===== src/rtl/serial_io_cs_controller.sv =====
// serial_io_cs_controller
//   Decodes CPU IO-window accesses onto NUM_PORTS UART chip selects. Each port
//   owns one 16-byte block starting at block BASE_BLOCK. A valid access holds
//   the port enable for WAIT_STATES+1 cycles and strobes Ack_H on the last one.
//   An in-range access on the odd byte lane is rejected with LaneErr_H/Ack_H
//   and counted in a saturating error counter. All outputs are registered.
//
// Ports
//   Clock         in   rising-edge system clock
//   Reset         in   synchronous active-high reset
//   Address[15:0] in   CPU address within the IO window
//   IOSelect_H    in   IO window select, held for the whole access
//   ByteSelect_L  in   low = even byte lane (D15-D8)
//   Port_Enable   out  one-hot registered chip enables
//   Ack_H         out  one-cycle access-complete strobe
//   LaneErr_H     out  one-cycle wrong-lane strobe
//   Busy_H        out  high whenever the FSM is not IDLE
//   Error_Count   out  saturating count of lane errors
module serial_io_cs_controller #(
  parameter int          NUM_PORTS   = 3,
  parameter logic [11:0] BASE_BLOCK  = 12'h100,
  parameter int          WAIT_STATES = 2
) (
  input  logic                 Clock,
  input  logic                 Reset,
  input  logic [15:0]          Address,
  input  logic                 IOSelect_H,
  input  logic                 ByteSelect_L,
  output logic [NUM_PORTS-1:0] Port_Enable,
  output logic                 Ack_H,
  output logic                 LaneErr_H,
  output logic                 Busy_H,
  output logic [7:0]           Error_Count
);

  localparam logic [1:0] IDLE    = 2'd0;
  localparam logic [1:0] ACTIVE  = 2'd1;
  localparam logic [1:0] LERR    = 2'd2;
  localparam logic [1:0] RELEASE = 2'd3;

  localparam logic [NUM_PORTS-1:0] ONE = NUM_PORTS'(1);

  // 17-bit bounds so the upper limit cannot wrap past 16'hFFFF.
  localparam logic [16:0] ADDR_LO = {1'b0, BASE_BLOCK, 4'h0};
  localparam logic [16:0] ADDR_HI = ADDR_LO + 17'(NUM_PORTS * 16);

  function automatic logic [7:0] sat_inc(input logic [7:0] v);
    return (v == 8'hFF) ? v : v + 8'd1;
  endfunction

  logic [1:0]  state, state_nxt;
  logic [3:0]  cnt, cnt_nxt;
  logic [3:0]  port, port_nxt;
  logic        hit;
  logic [3:0]  port_idx;

  // Block offset fits in 4 bits, so only the low block nibble matters.
  assign hit      = ({1'b0, Address} >= ADDR_LO) && ({1'b0, Address} < ADDR_HI);
  assign port_idx = Address[7:4] - BASE_BLOCK[3:0];

  always_comb begin
    state_nxt = state;
    cnt_nxt   = cnt;
    port_nxt  = port;
    case (state)
      IDLE: begin
        if (IOSelect_H && hit) begin
          if (!ByteSelect_L) begin
            port_nxt  = port_idx;
            cnt_nxt   = 4'(WAIT_STATES);
            state_nxt = ACTIVE;
          end else begin
            state_nxt = LERR;
          end
        end
      end
      ACTIVE: begin
        if (!IOSelect_H)      state_nxt = IDLE;
        else if (cnt == 4'd0) state_nxt = RELEASE;
        else                  cnt_nxt   = cnt - 4'd1;
      end
      LERR:    state_nxt = RELEASE;
      default: if (!IOSelect_H) state_nxt = IDLE;
    endcase
  end

  // Registered outputs are computed from the next state so each output
  // lines up with the cycle the FSM actually spends in that state.
  always_ff @(posedge Clock) begin
    if (Reset) begin
      state       <= IDLE;
      cnt         <= 4'd0;
      Port_Enable <= '0;
      Ack_H       <= 1'b0;
      LaneErr_H   <= 1'b0;
      Busy_H      <= 1'b0;
      Error_Count <= 8'd0;
    end else begin
      state       <= state_nxt;
      cnt         <= cnt_nxt;
      Port_Enable <= (state_nxt == ACTIVE) ? (ONE << port_nxt) : '0;
      Ack_H       <= ((state_nxt == ACTIVE) && (cnt_nxt == 4'd0)) || (state_nxt == LERR);
      LaneErr_H   <= (state_nxt == LERR);
      Busy_H      <= (state_nxt != IDLE);
      if (state_nxt == LERR) Error_Count <= sat_inc(Error_Count);
    end
  end

  // Latched port index is pure data; it is only observed while ACTIVE.
  always_ff @(posedge Clock) begin
    port <= port_nxt;
  end

endmodule


===== config.mk =====
export PLATFORM = asap7
export DESIGN_NAME = serial_io_cs_controller
export DESIGN_NICKNAME = d
export VERILOG_FILES = /design/src/rtl/serial_io_cs_controller.sv
export SDC_FILE = /design/constraint.sdc
export NUM_CORES = 1
export LEC_CHECK = 0
export ABC_AREA = 1
export BUFFER_PORTS_ARGS = -buffer_cell BUFx2_ASAP7_75t_R
export CAP_MARGIN = 15
export CELL_PAD_IN_SITES_DETAIL_PLACEMENT = 1
export CELL_PAD_IN_SITES_GLOBAL_PLACEMENT = 2
export CORE_AREA = 1 1 8.6 8.8
export CORNER = BC
export CTS_CLUSTER_SIZE = 14
export DETAILED_ROUTE_END_ITERATION = 8
export DIE_AREA = 0 0 9.6 9.8
export GPL_TIMING_DRIVEN = 1
export PLACE_DENSITY_LB_ADDON = 0.1
export SLEW_MARGIN = 0
export SYNTH_ARGS = -nofsm -noshare
export SYNTH_HDL_FRONTEND = slang
export SYNTH_SLANG_ARGS = --single-unit

===== constraint.sdc =====
# times in ps, capacitances in fF
create_clock -name Clock -period 590 [get_ports Clock]
set_input_delay 177 -clock Clock [delete_from_list [all_inputs] [get_ports Clock]]
set_output_delay 177 -clock Clock [all_outputs]
set_load 10 [all_outputs]

==> results of run 1 <==
[final cells by class]
class	count	area [sq um]
clock buffers	4	0.335
well taps	56	1.63
inverters	33	1.52
repair buffers	29	2.11
fillers	393	32.3
multi-input cells	105	12.3
flip-flops and latches	24	7.00
[flip-flops by register name (all words and copies together) (netlist names)]
| signal | flops |
|---|---|
| Busy_H | 1 |
| Error_Count | 8 |
| LaneErr_H | 1 |
| state | 2 |
| port | 4 |
| Ack_H | 1 |
| cnt | 4 |
| Port_Enable | 3 |
[placed cells by master (no fill, tap or decap), types with 7 or more instances in the layout]
master / instances
AO21x1: 10
DFFHQNx1: 24
XOR2x2: 7
AND2x2: 8
BUFx2: 32
NOR2x2: 8
OAI21x1: 8
NAND2x1: 15
AOI21x1: 12
NOR2x1: 14
NAND3x1: 11
INVx1: 30
[per-layer routing]
layer  track usage [%]  vias to the layer above
M7                   0                        -
M1                   -                      565
M4                1.39                       21
M2                9.85                      699
M5                2.36                        0
M6                   0                        0
M3                10.3                       41
[power breakdown]
| part | switching (mW) | internal [mW] |
|---|---|---|
| Combinational | 0.00492 | 0.00328 |
| Sequential | 0.0000436 | 0.0610 |
| Clock | 0.0195 | 0.0110 |
[cell families (layout without fill, tap and decap cells)]
| logic type | after synthesis | count (layout) | synth area share (%) |
|---|---|---|---|
| and+or+nand+nor | 67 | 67 | 37.1 |
| xor gates and xnor gates | 7 | 7 | 5.30 |
| AOI/OAI and AO/OA | 31 | 31 | 15.6 |
| DFF | 24 | 24 | 33.1 |
| buffers and inverters | 37 | 66 | 8.95 |
[metrics by stage]
stage | cell area [sq um] | instances
final | 24.9 | 251
after global routing | 24.9 | 251
after CTS | 24.9 | 251
after detailed placement | 24.5 | 247
after global placement | 24.5 | 247
after floorplan | 21.2 | 166
[path summary, 6_finish.rpt]
kind	cells past startpoint	start	slack, ps	to
setup / recovery	9	IOSelect_H	255	Error_Count[7]$_SDFFE_PP0P_
hold / removal	1	port[1]$_DFF_P_	44	port[1]$_DFF_P_
setup reg to reg	7	Error_Count[0]$_SDFFE_PP0P_	358	Error_Count[6]$_SDFFE_PP0P_
hold reg to reg	1	port[1]$_DFF_P_	44	port[1]$_DFF_P_
==> summary.txt, run 1 <==
Outcome
  • Status: finished clean

Yosys
  • Top-count cell post-synth: INVx1
  • Yosys top cell by area: DFFHQNx1
  • Seq/Total Area, Yosys: 33.1%
  • Mapped Cells: 166
  • Syn nets: 186
  • Yosys warning count: 1
  • Async set or reset register ratio after synthesis: 0%
  • Post-Syn Area per Cell: 0.128 sq um
  • Main synth FF type: DFFHQNx1
  • Post-synth top area share: 33.1%
  • Number of synthesized register bits: 24
  • Synth cell types: 22
  • Most frequent cells after synthesis: INVx1 (30), DFFHQNx1 (24), NAND2x1 (15)
  • Synth area leaders: DFFHQNx1 (33%), NAND3x1 (8.3%), AOI21x1 (6.6%)
  • Post-Syn Area: 21.2 sq um

Critical path
  • CP peak stage delay: 54 ps
  • Delay-heaviest family, CP: simple AND/OR/NAND/NOR gates
  • Cell mode on critical path: NOR2x1
  • Arr. time, crit path: 362 ps
  • Worst setup SP type: primary input
  • Crit-path cells: BUFx2 -> NAND3x2 -> NOR2x2 -> NAND2x2 -> OAI21x1 -> NOR2x1 -> INVx1 -> OA21x2 -> NOR2x1
  • WP buf/inv: 2
  • Worst-path fanout max: 16
  • Worst Path Required: 617 ps
  • Critical path's slowest cell: NOR2x1
  • CP Class: primary input to register
  • Crit end category: register

Layout
  • Syn-to-layout area delta: 17.5%
  • Final core utilization: 43.5%
  • Share of cells above drive strength 1: 34.4%
  • NumNets Final: 216
  • Ant diodes: 0

Route
  • DRT iter0 DRCs: 8
  • Routed via count: 1326
  • M3 WL post-DR: 177 um
  • M2 wire length: 139 um
  • 1st-pass router iterations: 2
  • Residual DRC: 0
  • DR WL/cell: 1.41 um
  • DR top layer: M5
  • Via/cell ratio: 5.28
  • Post-route ant nets: 0
  • M4 routed WL: 18 um
  • DRT Wirelength: 354 um

Floorplanning
  • Die H: 9.80 um
  • Core footprint: 57.2 sq um
  • Initial core utilization: 37.0%
  • Number of cell rows: 28
  • Die area: 94.1 sq um
  • IO Count: 34
  • Die W: 9.60 um

STA
  • Slew Limit Fails: 0
  • Measured slew at the worst slew-check pin: 115 ps
  • Setup WS post-layout: 255 ps
  • Fin crit share: 56.8%
  • Final Hold Fails: 0
  • Max-slew headroom: 64.1%
  • Final Critical Period: 335 ps
  • Clock skew: 3.59 ps
  • # setup viols final: 0
  • Total Neg Setup Slack: 0 ps
  • Fin Hold WS: 43.9 ps
  • RSZ-0062 raised after global routing: no
  • Fmax: 2.98 GHz

Clocking
  • Sink Count: 24
  • CTS tree: built
  • Post-cts resize count: 0
  • Num CTS Buffers: 3
  • CTS root buffer: BUFx2
  • Worst skew pair latency: 37 ps
  • Postcts setup bufs: 0
  • H-tree Lvls: 1
  • CTS max path bufs: 2
  • Hold buffers post-CTS: 0
  • Clock Pin Slew Worst Setup and Hold Paths: 30 ps

Place
  • Pre-CTS setup slack: 211 ps
  • DP Wirelength: 293 um
  • GPL Wtd Cong: 0.483
  • IO Port Bufs: 29

Hold path
  • Hold Path Class: register to register

Power and ir drop
  • Tot Pwr: 0.0999 mW
  • Leak: 15.3 nW
  • Total power density per cell area: 4010 nW/um^2
  • IR drop worst, VDD: 0.000946 V

GRT
  • Number of global-route vias before repair: 1439
  • GRT overflow: 0
  • First-pass GRT wire length: 592 um
  • All-Layer GR Usage: 4.92%
  • Largest net degree at the start of global routing: 17

Flow run
  • Max-Cap Viols: 0
No activity file was read; power rests on OpenSTA's default activity.
==> inputs of run 2 (changes only) <==
--- a/config.mk
+++ b/config.mk
@@ -10,11 +10,11 @@
 export CAP_MARGIN = 15
 export CELL_PAD_IN_SITES_DETAIL_PLACEMENT = 1
 export CELL_PAD_IN_SITES_GLOBAL_PLACEMENT = 2
-export CORE_AREA = 1 1 8.6 8.8
+export CORE_AREA = 1 1 8.9 9.1
 export CORNER = BC
 export CTS_CLUSTER_SIZE = 14
 export DETAILED_ROUTE_END_ITERATION = 8
-export DIE_AREA = 0 0 9.6 9.8
+export DIE_AREA = 0 0 9.9 10.1
 export GPL_TIMING_DRIVEN = 1
 export PLACE_DENSITY_LB_ADDON = 0.1
 export SLEW_MARGIN = 0
==> constraint.sdc (replaced) <==
# times in ps, capacitances in fF
create_clock -name Clock -period 320 [get_ports Clock]
set_input_delay 96 -clock Clock [delete_from_list [all_inputs] [get_ports Clock]]
set_output_delay 96 -clock Clock [all_outputs]
set_load 10 [all_outputs]
==> summary.txt, run 2 (synthesis gave the netlist of run 1 again) <==
Outcome
  • Status: finished clean (unchanged)

Layout
  • Regs by FF count: Error_Count x8, cnt x4, port x4 (unchanged)
  • Share of cells above drive strength 1: 34.7% (was 34.4%)
  • Final Non-Filler Cells: 254 (was 251)
  • Final instance area: 25.0 sq um (was 24.9 sq um)
  • Largest register by flop count: Error_Count (unchanged)
  • Syn-to-layout area delta: 18.0% (was 17.5%)
  • Commonest non-fill, non-tap cell in the layout: BUFx2 (unchanged)
  • Layout fillers: 417 (was 393)
  • Final core utilization: 40.7% (was 43.5%)
  • Ant diodes: 0 (unchanged)
  • NumNets Final: 217 (was 216)
  • Leading cell types in the layout, fill and taps excluded: BUFx2 (32), INVx1 (30), DFFHQNx1 (24), NAND2x1 (15), NOR2x1 (14) (unchanged)
  • Max FFs per register: 8 (unchanged)

Route
  • DR WL/cell: 1.34 um (was 1.41 um)
  • Routed via count: 1287 (was 1326)
  • Residual DRC: 0 (unchanged)
  • Via/cell ratio: 5.07 (was 5.28)
  • M4 routed WL: 24 um (was 18 um)
  • M3 WL post-DR: 167 um (was 177 um)
  • Post-route ant nets: 0 (unchanged)
  • 1st-pass router iterations: 5 (was 2)
  • M2 wire length: 142 um (was 139 um)
  • DRT iter0 DRCs: 7 (was 8)
  • DRT Wirelength: 340 um (was 354 um)

Clocking
  • CTS tree: built (unchanged)
  • CTS root buffer: BUFx2 (unchanged)
  • Postcts setup bufs: 0 (unchanged)
  • Worst skew pair latency: 38 ps (was 37 ps)
  • Sink Count: 24 (unchanged)
  • Num CTS Buffers: 3 (unchanged)
  • Hold buffers post-CTS: 0 (unchanged)
  • Post-cts resize count: 0 (unchanged)
  • Clock Pin Slew Worst Setup and Hold Paths: 33 ps (was 30 ps)
  • H-tree Lvls: 1 (unchanged)
  • CTS max path bufs: 2 (unchanged)

STA
  • Fin Hold WS: 45.0 ps (was 43.9 ps)
  • Total Neg Setup Slack: 0 ps (unchanged)
  • Measured slew at the worst slew-check pin: 104 ps (was 115 ps)
  • Max-slew headroom: 67.5% (was 64.1%)
  • RSZ-0062 raised after global routing: no (unchanged)
  • Final Hold Fails: 0 (unchanged)
  • Fin crit share: 71.9%
  • Setup WS post-layout: 90.0 ps (was 255 ps)
  • Clock skew: 4.51 ps (was 3.59 ps)
  • Fmax: 4.35 GHz
  • Slew Limit Fails: 0 (unchanged)
  • Final Critical Period: 230 ps
  • # setup viols final: 0 (unchanged)

Power and ir drop
  • Clock network power share: 28.8% (was 30.6%)
  • IR drop worst, VDD: 0.00188 V (was 0.000946 V)
  • Proportion of power drawn by combinational gates: 8.4% (was 8.2%)
  • Tot Pwr: 0.179 mW (was 0.0999 mW)
  • Total power density per cell area: 7190 nW/um^2 (was 4010 nW/um^2)
  • Reg power frac: 62.8% (was 61.2%)
  • Sw Share: 25.7% (was 24.5%)
  • Leak: 15.4 nW (was 15.3 nW)
  • Internal power: 0.133 mW (was 0.0754 mW)
  • NetSw: 0.0461 mW (was 0.0245 mW)

Critical path
  • Worst Path Required: 347 ps (was 617 ps)
  • Arr. time, crit path: 257 ps (was 362 ps)
  • Critical path's slowest cell: OR4x1 (was NOR2x1)
  • Worst-path fanout max: 14 (was 16)
  • CP peak stage delay: 64 ps (was 54 ps)
  • CP Class: register to register (was primary input to register)
  • Crit-path cells: NOR2x1 -> NAND2x1 -> NOR2x1 -> NAND2x1 -> OR4x1 -> AO21x1 -> AOI21x1 (was BUFx2 -> NAND3x2 -> NOR2x2 -> NAND2x2 -> OAI21x1 -> NOR2x1 -> INVx1 -> OA21x2 -> NOR2x1)
  • Crit end category: register (unchanged)
  • Worst setup SP type: register (was primary input)

Place
  • IO Port Bufs: 29 (unchanged)
  • Pre-CTS setup slack: 55.3 ps (was 211 ps)
  • GPL Wtd Cong: 0.519 (was 0.483)
  • Post-DP Area: 24.7 sq um (was 24.5 sq um)
  • DP Cell Count: 250 (was 247)
  • DP Wirelength: 288 um (was 293 um)

GRT
  • First-pass GRT wire length: 592 um (unchanged)
  • GRT overflow: 0 (unchanged)
  • Number of global-route vias before repair: 1390 (was 1439)
  • All-Layer GR Usage: 4.50% (was 4.92%)
  • Largest net degree at the start of global routing: 15 (was 17)

Floorplanning
  • IO Count: 34 (unchanged)
  • Die W: 9.90 um (was 9.60 um)
  • Die H: 10.1 um (was 9.80 um)
  • Die area: 100 sq um (was 94.1 sq um)
  • Number of cell rows: 29 (was 28)
  • Initial core utilization: 34.5% (was 37.0%)
  • Core footprint: 61.3 sq um (was 57.2 sq um)

Hold path
  • Hold Path Class: register to register (unchanged)

Flow run
  • Max-Cap Viols: 0 (unchanged)
==> run 2: cell types whose count changed in the layout (fill, tap and decap cells not counted), sizes merged <==
cell	change
INV	+1
==> run 2: final cells by class <==
| type | count | area [sq um] | share of cell area [%] |
|---|---|---|---|
| clock inverter | 1 | 0.0729 | 0.292 |
| sequential | 24 | 7.00 | 28.0 |
| timing repair buffer | 30 | 2.20 | 8.81 |
| tap | 58 | 1.69 | 6.77 |
| multi-input combinational | 105 | 12.3 | 49.2 |
| inverter | 33 | 1.52 | 6.07 |
| clock buffer | 3 | 0.219 | 0.876 |
==> run 2: metal layers <==
layer	share of wire, %	vias up	GRT usage (%)
M1	-	567	-
M2	42	678	9.39
M3	49	34	9.51
M4	7.1	8	1.87
M5	1.8	0	0.992
M6	0	0	0
M7	0	-	0
==> run 2: final timing paths <==
kind	start	endpoint	slack, ps	depth (start not counted)
max	Error_Count[0]$_SDFFE_PP0P_	Error_Count[1]$_SDFFE_PP0P_	90	7
min	port[1]$_DFF_P_	port[1]$_DFF_P_	45	1
max reg2reg	Error_Count[0]$_SDFFE_PP0P_	Error_Count[1]$_SDFFE_PP0P_	90	7
min reg2reg	port[1]$_DFF_P_	port[1]$_DFF_P_	45	1
==> run 2: power groups by stage <==
stage / clock network [mW] / registers, mW / logic [mW]
4_1_cts: 0.0531 / 0.113 / 0.0153
3_3_place_gp: 0 / 0.117 / 0.0151
3_5_place_dp: 0 / 0.117 / 0.0152
2_1_floorplan: 0 / 0.117 / 0.00861
5_1_grt: 0.0555 / 0.113 / 0.0158
6_report: 0.0517 / 0.113 / 0.0151
==> run 2: critical path: cells and delay by family, from the launching register on <==
| kind | cells | cell delay, ps |
|---|---|---|
| AOI/OAI and AO/OA | 2 | 41 |
| and+or+nand+nor | 5 | 120 |
| DFF | 1 | 54 |
